**config.mk**
```make
export PLATFORM = asap7
export DESIGN_NAME = lsu_dbus_flat
export DESIGN_NICKNAME = d
export VERILOG_FILES = /design/src/rtl/lsu_dbus_if.sv /design/src/rtl/lsu_dbus.sv /design/src/flat_wrapper.sv
export SDC_FILE = /design/constraint.sdc
export NUM_CORES = 1
export LEC_CHECK = 0
export BUFFER_PORTS_ARGS = -buffer_cell BUFx2_ASAP7_75t_R
export CAP_MARGIN = 0
export CORE_MARGIN = 1.5
export CORE_UTILIZATION = 47
export CORNER = WC
export CTS_CLUSTER_SIZE = 16
export DETAILED_ROUTE_END_ITERATION = 12
export PLACE_DENSITY = 0.82
export SLEW_MARGIN = 0
export SYNTH_ARGS = -nofsm -noshare
export SYNTH_HDL_FRONTEND = slang
export SYNTH_SLANG_ARGS = --single-unit
export TNS_END_PERCENT = 10
```
**constraint.sdc**
```tcl
# times in ps, capacitances in fF
create_clock -name clk -period 340 [get_ports clk]
set_clock_uncertainty 10 [all_clocks]
set_input_delay 34 -clock clk [delete_from_list [all_inputs] [get_ports clk]]
set_output_delay 34 -clock clk [all_outputs]
set_load 1 [all_outputs]
```
**src/rtl/lsu_dbus_if.sv**
```systemverilog
// lsu_dbus_if: core request/response and data-bus handshake signals of the load/store unit.
// master is the LSU view; slave is the core/bus environment view.
interface lsu_dbus_if #(
    parameter int XLEN     = 32,
    parameter int ADDR_LEN = 14
);
    logic                req_valid;
    logic                req_ready;
    logic                req_we;
    logic [1:0]          req_size;
    logic                req_unsigned;
    logic [XLEN-1:0]     req_addr;
    logic [XLEN-1:0]     req_wdata;
    logic                resp_valid;
    logic                resp_err;
    logic [XLEN-1:0]     resp_rdata;
    logic [ADDR_LEN-1:0] addr;
    logic                rd_req;
    logic                rd_ready;
    logic                wr_req;
    logic                wr_ready;
    logic [XLEN/8-1:0]   wr_be;
    logic [XLEN-1:0]     wr_data;
    logic [XLEN-1:0]     rd_data;

    modport master (
        input  req_valid, req_we, req_size, req_unsigned, req_addr, req_wdata,
        input  rd_ready, wr_ready, rd_data,
        output req_ready, resp_valid, resp_err, resp_rdata,
        output addr, rd_req, wr_req, wr_be, wr_data
    );

    modport slave (
        output req_valid, req_we, req_size, req_unsigned, req_addr, req_wdata,
        output rd_ready, wr_ready, rd_data,
        input  req_ready, resp_valid, resp_err, resp_rdata,
        input  addr, rd_req, wr_req, wr_be, wr_data
    );
endinterface

```
**src/rtl/lsu_dbus.sv**
```systemverilog
// lsu_dbus: load/store unit bridging core requests onto the single-outstanding data bus.
// Define LSU_TIMEOUT_EN to abort bus waits after TIMEOUT_CYCLES with an error response.
module lsu_dbus #(
    parameter int XLEN           = 32,
    parameter int ADDR_LEN       = 14,
    parameter int TIMEOUT_CYCLES = 16
) (
    input logic        clk,
    input logic        rstb,
    lsu_dbus_if.master bus
);
    localparam logic [1:0] IDLE = 2'd0, RD = 2'd1, WR = 2'd2, RESP = 2'd3;

    logic [1:0]          r_state;
    logic [1:0]          r_size;
    logic                r_uns;
    logic                r_err;
    logic [ADDR_LEN-1:0] r_addr;
    logic [XLEN/8-1:0]   r_be;
    logic [XLEN-1:0]     r_wdata;
    logic [XLEN-1:0]     r_rdata;
    logic                w_err;
    logic                w_to;
    logic                w_unused;
    logic [XLEN/8-1:0]   w_be;
    logic [XLEN-1:0]     w_wd;
    logic [XLEN-1:0]     w_sh;
    logic [XLEN-1:0]     w_ld;

    assign w_err = bus.req_size == 2'd3 || (bus.req_size == 2'd1 && bus.req_addr[0]) ||
                   (bus.req_size == 2'd2 && bus.req_addr[1:0] != 2'd0);
    assign w_be  = bus.req_size == 2'd0 ? 4'b0001 << bus.req_addr[1:0] :
                   bus.req_size == 2'd1 ? 4'b0011 << bus.req_addr[1:0] : 4'hF;
    assign w_wd  = bus.req_size == 2'd0 ? {4{bus.req_wdata[7:0]}} :
                   bus.req_size == 2'd1 ? {2{bus.req_wdata[15:0]}} : bus.req_wdata;
    // Words are always aligned, so their shift is zero and they pass through.
    assign w_sh  = bus.rd_data >> {r_addr[1:0], 3'b000};
    assign w_ld  = r_size == 2'd0 ? {{24{~r_uns & w_sh[7]}}, w_sh[7:0]} :
                   r_size == 2'd1 ? {{16{~r_uns & w_sh[15]}}, w_sh[15:0]} : w_sh;
    assign w_unused = ^{bus.req_addr[XLEN-1:ADDR_LEN], TIMEOUT_CYCLES[0]};

`ifdef LSU_TIMEOUT_EN
    localparam int CW = $clog2(TIMEOUT_CYCLES + 1);
    logic [CW-1:0] r_cnt;
    assign w_to = r_cnt == CW'(TIMEOUT_CYCLES - 1);
    always_ff @(posedge clk)
        r_cnt <= (rstb || r_state == IDLE) ? '0 : r_cnt + 1'b1;
`else
    assign w_to = 1'b0;
`endif

    assign bus.req_ready  = r_state == IDLE;
    assign bus.rd_req     = r_state == RD;
    assign bus.wr_req     = r_state == WR;
    assign bus.resp_valid = r_state == RESP;
    assign bus.resp_err   = r_err;
    assign bus.resp_rdata = r_rdata;
    assign bus.addr       = r_addr;
    assign bus.wr_be      = r_be;
    assign bus.wr_data    = r_wdata;

    always_ff @(posedge clk) begin
        if (rstb) begin
            r_state <= IDLE;
            r_size  <= '0;
            r_uns   <= 1'b0;
            r_err   <= 1'b0;
            r_addr  <= '0;
            r_be    <= '0;
            r_wdata <= '0;
            r_rdata <= '0;
        end else if (r_state == IDLE) begin
            if (bus.req_valid) begin
                r_addr  <= bus.req_addr[ADDR_LEN-1:0];
                r_size  <= bus.req_size;
                r_uns   <= bus.req_unsigned;
                r_err   <= w_err;
                r_be    <= bus.req_we && !w_err ? w_be : '0;
                r_wdata <= bus.req_we && !w_err ? w_wd : '0;
                r_state <= w_err ? RESP : bus.req_we ? WR : RD;
            end
        end else if (r_state == RESP) begin
            r_state <= IDLE;
            r_err   <= 1'b0;
            r_rdata <= '0;
            r_be    <= '0;
            r_wdata <= '0;
        end else if ((r_state == RD && bus.rd_ready) || (r_state == WR && bus.wr_ready)) begin
            r_rdata <= r_state == RD ? w_ld : '0;
            r_state <= RESP;
        end else if (w_to) begin
            r_err   <= 1'b1;
            r_state <= RESP;
        end
    end
endmodule
```
**src/flat_wrapper.sv**
```systemverilog
// flat-port wrapper written by rule: the top's interface ports become plain ports
module lsu_dbus_flat 
#(
    parameter int XLEN           = 32,
    parameter int ADDR_LEN       = 14,
    parameter int TIMEOUT_CYCLES = 16
)
  (clk, rstb, bus_req_valid, bus_req_we, bus_req_size, bus_req_unsigned, bus_req_addr, bus_req_wdata, bus_rd_ready, bus_wr_ready, bus_rd_data, bus_req_ready, bus_resp_valid, bus_resp_err, bus_resp_rdata, bus_addr, bus_rd_req, bus_wr_req, bus_wr_be, bus_wr_data);
  lsu_dbus_if #(.XLEN(XLEN), .ADDR_LEN(ADDR_LEN)) bus_i ();
  input logic clk;
  input logic rstb;
  input wire logic [$bits(bus_i.req_valid)-1:0] bus_req_valid;
  input wire logic [$bits(bus_i.req_we)-1:0] bus_req_we;
  input wire logic [$bits(bus_i.req_size)-1:0] bus_req_size;
  input wire logic [$bits(bus_i.req_unsigned)-1:0] bus_req_unsigned;
  input wire logic [$bits(bus_i.req_addr)-1:0] bus_req_addr;
  input wire logic [$bits(bus_i.req_wdata)-1:0] bus_req_wdata;
  input wire logic [$bits(bus_i.rd_ready)-1:0] bus_rd_ready;
  input wire logic [$bits(bus_i.wr_ready)-1:0] bus_wr_ready;
  input wire logic [$bits(bus_i.rd_data)-1:0] bus_rd_data;
  output wire logic [$bits(bus_i.req_ready)-1:0] bus_req_ready;
  output wire logic [$bits(bus_i.resp_valid)-1:0] bus_resp_valid;
  output wire logic [$bits(bus_i.resp_err)-1:0] bus_resp_err;
  output wire logic [$bits(bus_i.resp_rdata)-1:0] bus_resp_rdata;
  output wire logic [$bits(bus_i.addr)-1:0] bus_addr;
  output wire logic [$bits(bus_i.rd_req)-1:0] bus_rd_req;
  output wire logic [$bits(bus_i.wr_req)-1:0] bus_wr_req;
  output wire logic [$bits(bus_i.wr_be)-1:0] bus_wr_be;
  output wire logic [$bits(bus_i.wr_data)-1:0] bus_wr_data;
  assign bus_i.req_valid = bus_req_valid;
  assign bus_i.req_we = bus_req_we;
  assign bus_i.req_size = bus_req_size;
  assign bus_i.req_unsigned = bus_req_unsigned;
  assign bus_i.req_addr = bus_req_addr;
  assign bus_i.req_wdata = bus_req_wdata;
  assign bus_i.rd_ready = bus_rd_ready;
  assign bus_i.wr_ready = bus_wr_ready;
  assign bus_i.rd_data = bus_rd_data;
  assign bus_req_ready = bus_i.req_ready;
  assign bus_resp_valid = bus_i.resp_valid;
  assign bus_resp_err = bus_i.resp_err;
  assign bus_resp_rdata = bus_i.resp_rdata;
  assign bus_addr = bus_i.addr;
  assign bus_rd_req = bus_i.rd_req;
  assign bus_wr_req = bus_i.wr_req;
  assign bus_wr_be = bus_i.wr_be;
  assign bus_wr_data = bus_i.wr_data;
  lsu_dbus #(.XLEN(XLEN), .ADDR_LEN(ADDR_LEN), .TIMEOUT_CYCLES(TIMEOUT_CYCLES)) u_core (.clk(clk), .rstb(rstb), .bus(bus_i));
endmodule
```
==> results of run 1 <==
what timing repair did:
| item | CTS | global route |
|---|---|---|
| cloned | 1 | 0 |
| gates resized for setup | 37 | 6 |
| setup endpoints to repair | 90 | 86 |
| pin swaps | 48 | 18 |
| hold buffers | 60 | 9 |
| endpoints found under the hold margin | 56 | 9 |
| setup buffers | 10 | 1 |
state kept, by name, summed over array words and instances (netlist names):
name,count
u_core.bus.wr_data,32
u_core.r_uns,1
u_core.r_state,2
u_core.bus.wr_be,4
u_core.bus.resp_err,1
u_core.r_size,2
u_core.bus.resp_rdata,32
u_core.bus.addr,14
synth_stat cells (all sizes together), types with 8 or more instances:
cell,n
AO221,8
AOI21,17
OA21,13
AO22,43
DFFHQN,88
AO21,70
OA211,35
AND3,9
NAND2,48
OAI22,8
INV,108
AND2,36
OR2,38
AOI211,9
BUF,58
cell usage in the layout (no fill, tap or decap), types with 3 or more instances in the layout:
master / count
BUFx3: 22
BUFx2: 269
OA21x2: 14
AND3x1: 7
AND2x4: 3
AO21x1: 70
DFFHQNx1: 88
AO22x1: 15
OR2x2: 38
INVx1: 105
BUFx6f: 11
OAI22x1: 8
AOI211x1: 9
AND2x2: 33
AO22x2: 28
OR3x1: 4
INVx3: 3
BUFx4: 9
AO221x1: 8
OA211x2: 35
AOI21x1: 17
NAND2x1: 47
worst paths after layout:
| kind | slack (ps) | depth (start not counted) | to |
|---|---|---|---|
| min | 3 | 4 | u_core.bus.wr_data[13] |
| max | -50 | 6 | u_core.bus.resp_rdata[29] |
| min reg2reg | 66 | 1 | u_core.bus.wr_data[27] |
| max reg2reg | -50 | 6 | u_core.bus.resp_rdata[29] |
power groups by stage:
stage,clock (mW),combinational (mW),sequential [mW]
global placement,0,0.281,0.298
finish,0.161,0.324,0.287
detailed placement,0,0.286,0.299
global route,0.169,0.339,0.288
CTS,0.162,0.317,0.287
floorplan,0,0.224,0.296
layout make-up:
type                       count  area [sq um]
clock buffer                  12          1.68
clock inverter                 3         0.248
fill                         759          54.0
inverter                     108          4.81
multi-input combinational    352          37.7
sequential                    88          25.7
tap                           90          2.62
timing repair buffer         307          24.1
critical path: cells and delay by family (launching register included):
| kind | cells | cell delay [ps] |
|---|---|---|
| simple gates | 1 | 68 |
| buf+inv | 1 | 37 |
| compound gates | 4 | 155 |
| flops | 1 | 94 |
kinds of logic after synthesis:
logic type	Yosys count	synth area share
DFF	88	0.351
buffers and inverters	166	0.138
AOI/OAI and AO/OA	208	0.333
and+or+nand+nor	143	0.178
metrics by stage:
step / std cells / cell area, sq um / power [mW]
floorplan: 605 / 73.1 / 0.520
global placement: 864 / 87.6 / 0.580
detailed placement: 864 / 87.6 / 0.585
CTS: 950 / 95.9 / 0.765
global route: 960 / 96.9 / 0.796
finish: 960 / 96.9 / 0.772
layer usage:
metal	track usage	part of all wire	vias to the layer above
M7	0	0	-
M6	0	0	0
M5	0.0432	0.063	0
M4	0.0442	0.13	119
M3	0.193	0.47	444
M2	0.200	0.34	3288
M1	-	-	2518
==> impl_metrics.py, run 1 <==
metrics = {
    "synth": {
        "ys_seq_area_frac": 0.351,
        "ys_dominant_reg_cell": "DFFHQNx1",
        "netlist_area_sq_um": 73.1,
        "ys_seq_elements": 88,
        "synth.avg_cell_area_sq_um": 0.121,
        "synth_cell_types": 33,
        "synth.net_count": 710,
        "syn_inst": 605,
        "synthArstFlopShare": 0,
        "synth_top_area_frac": 0.351,
        "ys_warn_count": 1,
        "synth_area_leaders": "DFFHQNx1 (35%), AO21x1 (8.4%), INVx1 (6.5%), NAND2x1 (5.6%), AO22x2 (5.6%)",
        "yosysTopAreaCell": "DFFHQNx1",
    },
    "power": {
        "pwr-share-seq": 0.372,
        "p_leak_nw": 1270,
        "p_sw_frac": 0.315,
        "power.share.clock": 0.209,
        "powerDensity_mw_per_mm2": 7970,
        "p_int_mw": 0.527,
        "p_sw_mw": 0.243,
        "comb_power_share": 0.420,
        "peakVddDrop_uv": 2870,
    },
    "global_routing": {
        "grt_pass1_vias": 6180,
        "track_usage": 0.0983,
        "grt_overflow": 0,
        "grt_pass1_wl_microns": 3070,
        "grt_start_max_net_pins": 33,
    },
    "route": {
        "ant_nets": 0,
        "first_pass_iters": 4,
        "wl_m2_microns": 660,
        "wl_per_cell_microns": 2.05,
        "drtIter0Drc": 128,
        "avgViaCountPerCell": 6.63,
        "m3_wirelength_microns": 934,
        "m4_length_microns": 247,
        "wl_microns": 1970,
        "via_count": 6369,
        "drc": 0,
    },
    "setup_path": {
        "crit_fanout": 8,
        "worst_ep_arrival_time_ps": 450,
        "cpMaxStageDelayCell": "DFFHQNx1",
        "crit_chain": "BUFx3 -> AOI21x1 -> OR4x1 -> OA21x2 -> OA211x2 -> AOI211x1",
        "cp_slowest_stage_delay_ps": 94,
        "start_kind": "register",
        "end_kind": "register",
        "r2r_start": "u_core.bus.addr[1]",
        "crit_path_start": "u_core.bus.addr[1]",
        "worstSetupPathType": "reg -> reg",
        "crit_required_ps": 400,
    },
    "timing": {
        "max_freq_ghz": 2.56,
        "fin_crit_ps": 390,
        "finalSetupViolCount": 74,
        "drv_slew": 0,
        "hold_viol": 0,
        "max_slew_margin": 0.487,
        "worstMarginPinSlew_ps": 164,
        "rsz0062_at_grt": "yes",
        "min_period_over_period": 1.15,
        "setup-tns-final_ps": -1911,
        "finalWorstSetupSlack_ps": -50.3,
        "hold_slack_ps": 3.23,
    },
    "hold_path": {
        "hold_class": "in -> reg",
        "min_from": "bus_req_wdata[13]",
    },
    "clock_network": {
        "clkTransAtPathRegs_ps": 44,
        "cts_buffers": 9,
        "clk_latency_ps": 95,
        "cts_tree": "done",
        "htreeDepth": 3,
        "cts_sinks": 88,
        "clk_path_buf_depth": 2,
        "root_buffer": "BUFx4",
    },
    "placed_design": {
        "port_buffers": 173,
        "place_ws_ps": -54.8,
        "place.gp.congestion": 0.561,
        "dp_hpwl_microns": 1470,
    },
    "flow_run": {
        "cap_violations": 0,
    },
    "finish": {
        "diodes": 0,
        "fin_nets": 971,
        "area_growth_syn_to_layout_pct": 32.6,
        "fin_util": 0.642,
        "drive_above_1_share": 0.559,
    },
    "floorplanning": {
        "num_io_pins": 192,
        "rows": 45,
        "start_util": 0.484,
        "dieHeight_microns": 15.5,
        "die_w_microns": 15.5,
        "die_area_sq_um": 239,
        "core_sq_um": 151,
    },
    "run_status": {
        "failed_checks": "setup timing",
        "status": "finished with violations",
    },
}
(Power assumes the default switching activity.)
==> inputs of run 2 (changes only) <==
--- a/config.mk
+++ b/config.mk
@@ -13,6 +13,7 @@
 export CTS_CLUSTER_SIZE = 16
 export DETAILED_ROUTE_END_ITERATION = 12
 export PLACE_DENSITY = 0.82
+export REMOVE_ABC_BUFFERS = 1
 export SLEW_MARGIN = 0
 export SYNTH_ARGS = -nofsm -noshare
 export SYNTH_HDL_FRONTEND = slang
==> run 2 against run 1 <==
The run still ends with setup timing unresolved. Sequential share of layout area up 0.072 points. Cell area down 0.27%. Flip-flop and latch count unchanged. Die area unchanged. Setup slack worse by 3.8 ps. Wire length down 2.5%. Critical endpoint is now u_core.bus.resp_rdata[27]. Largest cell class unchanged. Highest routed layer is now M6.
==> impl_metrics.py, run 2 (synthesized netlist as in run 1, its figures left out) <==
metrics = {
    "hold_path": {
        "min_to": "u_core.bus.resp_rdata[25]",
        "hold_class": "in -> reg",
        "whs_path_depth": 4,
        "min_from": "bus_rd_data[25]",
    },
    "global_routing": {
        "grt_start_max_net_pins": 33,
        "grt_pass1_vias": 6046,
        "grt_pass1_wl_microns": 3030,
        "track_usage": 0.0959,
        "grt_overflow": 0,
    },
    "setup_path": {
        "r2r_start": "u_core.bus.addr[1]",
        "cpMaxStageDelayCell": "DFFHQNx1",
        "start_kind": "register",
        "crit_chain": "BUFx3 -> AOI21x1 -> OR4x1 -> OA21x2 -> OA211x2 -> AOI211x1",
        "crit_required_ps": 398,
        "timing.rr.end": "u_core.bus.resp_rdata[27]",
        "reg2reg_depth": 6,
        "worst_ep_arrival_time_ps": 452,
        "cp_slowest_stage_delay_ps": 93,
        "r2r_setup_slack_ps": -54,
        "worstSetupPathType": "reg -> reg",
        "end_kind": "register",
        "crit_fanout": 8,
    },
    "finish": {
        "fin_nets": 971,
        "drive_above_1_share": 0.560,
        "area_growth_syn_to_layout_pct": 32.2,
        "final_cell_mix": "BUFx2 (275), INVx1 (105), DFFHQNx1 (88)",
        "diodes": 0,
        "final_cell_area_sq_um": 96.6,
        "fillers": 709,
        "final_common_cell": "BUFx2",
        "fin_cells": 961,
    },
    "run_status": {
        "status": "finished with violations",
        "failed_checks": "setup timing",
    },
    "route": {
        "drc": 0,
        "wl_m2_microns": 641,
        "drtIter0Drc": 107,
        "wl_per_cell_microns": 2.00,
        "m4_length_microns": 278,
        "via_count": 6354,
        "first_pass_iters": 4,
        "m3_wirelength_microns": 905,
        "ant_nets": 0,
        "wl_microns": 1920,
        "avgViaCountPerCell": 6.61,
    },
    "timing": {
        "finalSetupViolCount": 75,
        "rsz0062_at_grt": "yes",
        "worstMarginPinSlew_ps": 154,
        "finalWorstSetupSlack_ps": -54.1,
        "drv_slew": 0,
        "hold_viol": 0,
        "max_freq_ghz": 2.54,
        "hold_slack_ps": 1.85,
        "fin_crit_ps": 394,
        "min_period_over_period": 1.16,
        "max_slew_margin": 0.518,
    },
    "clock_network": {
        "cts_tree": "done",
        "clkTransAtPathRegs_ps": 42,
        "htreeDepth": 3,
        "clk_path_buf_depth": 2,
        "root_buffer": "BUFx4",
        "clk_latency_ps": 95,
        "cts_sinks": 88,
        "cts_buffers": 9,
    },
    "power": {
        "p_leak_nw": 1260,
        "powerDensity_mw_per_mm2": 7910,
        "report.power.total_mw": 0.765,
        "peakVddDrop_uv": 2810,
    },
    "placed_design": {
        "dp_hpwl_microns": 1470,
        "place_ws_ps": -57.0,
        "place.gp.congestion": 0.594,
        "numPlacedInstances": 876,
        "dpl_cell_area_sq_um": 88.6,
        "port_buffers": 173,
    },
    "floorplanning": {
        "die_area_sq_um": 239,
        "start_util": 0.484,
        "rows": 45,
        "die_w_microns": 15.5,
        "dieHeight_microns": 15.5,
        "core_sq_um": 151,
        "num_io_pins": 192,
    },
    "flow_run": {
        "cap_violations": 0,
    },
}
run 2: routing by layer:
layer  share of wire  GRT usage  vias up
M7                 0          0        -
M6            0.0010          0        0
M5             0.047     0.0316        2
M4              0.14     0.0510       91
M3              0.47      0.191      454
M2              0.33      0.194     3288
M1                 -          -     2519
run 2: worst max-delay path by stage:
| stage | slack (ps) | startpoint | endpoint |
|---|---|---|---|
| after floorplan | -247 | u_core.bus.addr[0] | u_core.bus.resp_rdata[10] |
| after global placement | -48 | u_core.bus.addr[0] | u_core.bus.resp_rdata[30] |
| after detailed placement | -57 | u_core.bus.addr[0] | u_core.bus.resp_rdata[30] |
| after CTS | -51 | u_core.bus.addr[1] | u_core.bus.resp_rdata[28] |
| after global routing | -64 | u_core.bus.addr[1] | u_core.bus.resp_rdata[28] |
| final | -54 | u_core.bus.addr[1] | u_core.bus.resp_rdata[27] |
run 2: worst max-delay path: cells and delay by family, from the launching register on:
family                 cells  cell delay, ps
AND/OR/NAND/NOR            1              64
buffers and inverters      1              43
flip-flops                 1              93
AO/OA/AOI/OAI              4             156
run 2: power breakdown:
part / internal, mW / switching [mW] / leakage (nW) / total (mW)
Combinational: 0.171 / 0.148 / 1000 / 0.319
Sequential: 0.277 / 0.0105 / 229 / 0.287
Clock: 0.0744 / 0.0833 / 33.4 / 0.158
Total: 0.522 / 0.241 / 1260 / 0.765
run 2: metrics by stage:
step	util	setup TNS (ps)
global route	0.640	-2599
global placement	0.587	-1372
floorplan	-	-10900
finish	0.640	-1806
CTS	0.635	-1692
detailed placement	0.587	-1788
run 2: what timing repair did:
item,in CTS,in global routing
hold endpoints to repair,52,5
pin swaps,50,15
hold buffers,56,5
gates cloned,2,0
setup endpoints to repair,91,91
gates resized for setup,27,8
setup buffers,3,3
run 2: final cells by class:
cell class | instances | area [sq um] | area share
clock buffers | 13 | 1.66 | 0.0172
repair buffers | 307 | 23.9 | 0.247
inverters | 108 | 4.80 | 0.0497
clock inverters | 3 | 0.248 | 0.00257
multi-input cells | 352 | 37.8 | 0.391
well taps | 90 | 2.62 | 0.0272
flip-flops and latches | 88 | 25.7 | 0.266
==> inputs of run 3 (changes only) <==
--- a/config.mk
+++ b/config.mk
@@ -5,14 +5,15 @@
 export SDC_FILE = /design/constraint.sdc
 export NUM_CORES = 1
 export LEC_CHECK = 0
+export ABC_AREA = 1
 export BUFFER_PORTS_ARGS = -buffer_cell BUFx2_ASAP7_75t_R
 export CAP_MARGIN = 0
 export CORE_MARGIN = 1.5
-export CORE_UTILIZATION = 47
+export CORE_UTILIZATION = 48
 export CORNER = WC
 export CTS_CLUSTER_SIZE = 16
 export DETAILED_ROUTE_END_ITERATION = 12
-export PLACE_DENSITY = 0.82
+export PLACE_DENSITY = 0.83
 export REMOVE_ABC_BUFFERS = 1
 export SLEW_MARGIN = 0
 export SYNTH_ARGS = -nofsm -noshare
==> run 3 against run 2 <==
The run still ends with setup timing unresolved. Combinational power grew 28%. Die area grew 4.5%. Cell area grew 11%. Register-to-register slack gained 17 ps. Flip-flop and latch count is the same. Critical path depth grew 1. Clock power grew 22%. Cell count grew 8.5%. Core utilization grew 1.7 points. First-iteration DRC count grew 1.9%. Hold slack gained 5.0 ps. Sequential power is essentially flat. Largest cell class unchanged.
==> impl_metrics.py, run 3 <==
metrics = {
    "synth": {
        "synth_common_cells": "INVx1 (94), AND2x2 (90), DFFHQNx1 (88)",
        "ys_dominant_reg_cell": "DFFHQNx1",
        "synth.avg_cell_area_sq_um": 0.118,
        "ys_seq_area_frac": 0.325,
        "yosysTopAreaCell": "DFFHQNx1",
        "synth_cell_types": 21,
        "synthArstFlopShare": 0,
        "synth_top_area_frac": 0.325,
        "ys_warn_count": 1,
        "ys_seq_elements": 88,
        "synth_area_leaders": "DFFHQNx1 (33%), OA21x2 (10%), AND2x2 (10%), AOI21x1 (8.3%), AO21x1 (7.1%)",
        "netlist_area_sq_um": 78.8,
        "syn_inst": 669,
        "yosysMostFrequentCell": "INVx1",
    },
    "route": {
        "ant_nets": 0,
        "wl_microns": 2000,
        "m4_length_microns": 234,
        "m3_wirelength_microns": 942,
        "wl_per_cell_microns": 1.92,
        "via_count": 6660,
        "top_layer_used": "M5",
        "wl_m2_microns": 719,
        "avgViaCountPerCell": 6.39,
        "first_pass_iters": 4,
        "drc": 0,
        "drtIter0Drc": 109,
    },
    "placed_design": {
        "port_buffers": 173,
        "dp_hpwl_microns": 1450,
        "place_ws_ps": -41.4,
        "place.gp.congestion": 0.562,
        "numPlacedInstances": 956,
        "dpl_cell_area_sq_um": 96.3,
    },
    "floorplanning": {
        "rows": 47,
        "dieHeight_microns": 15.8,
        "core_sq_um": 162,
        "start_util": 0.486,
        "num_io_pins": 192,
        "die_w_microns": 15.8,
        "die_area_sq_um": 250,
    },
    "setup_path": {
        "worstSetupPathType": "reg -> reg",
        "crit_required_ps": 406,
        "crit_fanout": 8,
        "worst_ep_arrival_time_ps": 444,
        "start_kind": "register",
        "end_kind": "register",
    },
    "finish": {
        "diodes": 0,
        "fin_cells": 1043,
        "final_cell_area_sq_um": 107,
        "final_common_cell": "BUFx2",
        "fin_nets": 1049,
        "drive_above_1_share": 0.562,
        "final_cell_mix": "BUFx2 (253), INVx1 (90), DFFHQNx1 (88)",
        "area_growth_syn_to_layout_pct": 35.4,
    },
    "timing": {
        "worstMarginPinSlew_ps": 162,
        "rsz0062_at_grt": "yes",
        "finalWorstSetupSlack_ps": -37.6,
        "fin_crit_ps": 378,
        "drv_slew": 0,
        "finalSetupViolCount": 71,
        "hold_viol": 0,
        "min_period_over_period": 1.11,
        "max_freq_ghz": 2.65,
        "max_slew_margin": 0.494,
    },
    "clock_network": {
        "clk_latency_ps": 97,
        "clk_path_buf_depth": 2,
        "cts_tree": "done",
        "cts_buffers": 9,
        "cts_sinks": 88,
        "root_buffer": "BUFx4",
        "clkTransAtPathRegs_ps": 48,
        "htreeDepth": 3,
    },
    "power": {
        "report.power.total_mw": 0.889,
        "peakVddDrop_uv": 2920,
        "powerDensity_mw_per_mm2": 8330,
        "p_leak_nw": 1610,
    },
    "run_status": {
        "status": "finished with violations",
        "failed_checks": "setup timing",
    },
    "hold_path": {
        "hold_class": "in -> reg",
    },
    "global_routing": {
        "grt_overflow": 0,
        "grt_start_max_net_pins": 35,
        "grt_pass1_wl_microns": 3110,
        "track_usage": 0.0971,
        "grt_pass1_vias": 6311,
    },
    "flow_run": {
        "cap_violations": 0,
    },
}
[run 3: cell types whose count changed in the layout (fill, tap and decap cells not counted), sizes merged, moves of 38 or more]
cell   before  now
OR2        38    0
OA21       14   78
OAI21       2   48
AOI21      17   56
AO22       43    3
AND2       36  114
[run 3: area by class of cell]
cell class,count,area (sq um)
clock buffer,12,2.00
clock inverter,4,0.846
fill,845,55.6
inverter,97,4.49
multi-input combinational,440,45.4
sequential,88,25.7
tap,94,2.74
timing repair buffer,308,25.7
[run 3: worst paths after layout]
kind | start | endpoint | slack [ps] | cells past startpoint
setup / recovery | u_core.r_state[0] | u_core.bus.wr_data[23] | -38 | 7
hold / removal | bus_req_wdata[7] | u_core.bus.wr_data[7] | 7 | 4
hold reg to reg | u_core.bus.resp_rdata[14] | u_core.bus.resp_rdata[14] | 91 | 3
setup reg to reg | u_core.r_state[0] | u_core.bus.wr_data[23] | -38 | 7
[run 3: critical path, stage by stage, from the launching register on]
cell	delay [ps]
DFFHQNx1	89
BUFx2	34
AND3x2	51
NOR2x2	29
NOR2x2	39
BUFx6f	42
AO21x1	31
AND2x4	28
[run 3: repair_timing]
item | 4_1_cts | 5_1_grt
setup endpoints to repair | 93 | 78
pin swaps | 14 | 26
cloned | 2 | 3
gates resized for setup | 43 | 24
hold endpoints to repair | 36 | 3
setup buffers | 3 | 2
hold buffers | 60 | 1
[run 3: report_power, final]
group	internal [mW]	leakage, nW	switching (mW)
sequential	0.279	228	0.00986
combinational	0.206	1330	0.200
clock	0.0998	46.0	0.0929
total	0.585	1610	0.303
[run 3: logic make-up after synthesis]
family | Yosys count | synth area share
buffers and inverters | 141 | 0.111
DFF | 88 | 0.325
AOI/OAI and AO/OA | 249 | 0.331
and+or+nand+nor | 191 | 0.233
[run 3: layer usage]
layer,up-vias,global-route usage
M1,2680,-
M2,3448,0.209
M3,424,0.193
M4,108,0.0358
M5,0,0.0346
M6,0,0
M7,-,0
[run 3: through the flow]
| stage | setup TNS, ps | hold slack (ps) | utilization |
|---|---|---|---|
| 2_1_floorplan | -19706 | 15.3 | - |
| 3_3_place_gp | -1055 | 66.6 | 0.593 |
| 3_5_place_dp | -1415 | 66.7 | 0.593 |
| 4_1_cts | -1611 | 0.361 | 0.650 |
| 5_1_grt | -2682 | 0.713 | 0.658 |
| 6_report | -1915 | 6.85 | 0.658 |
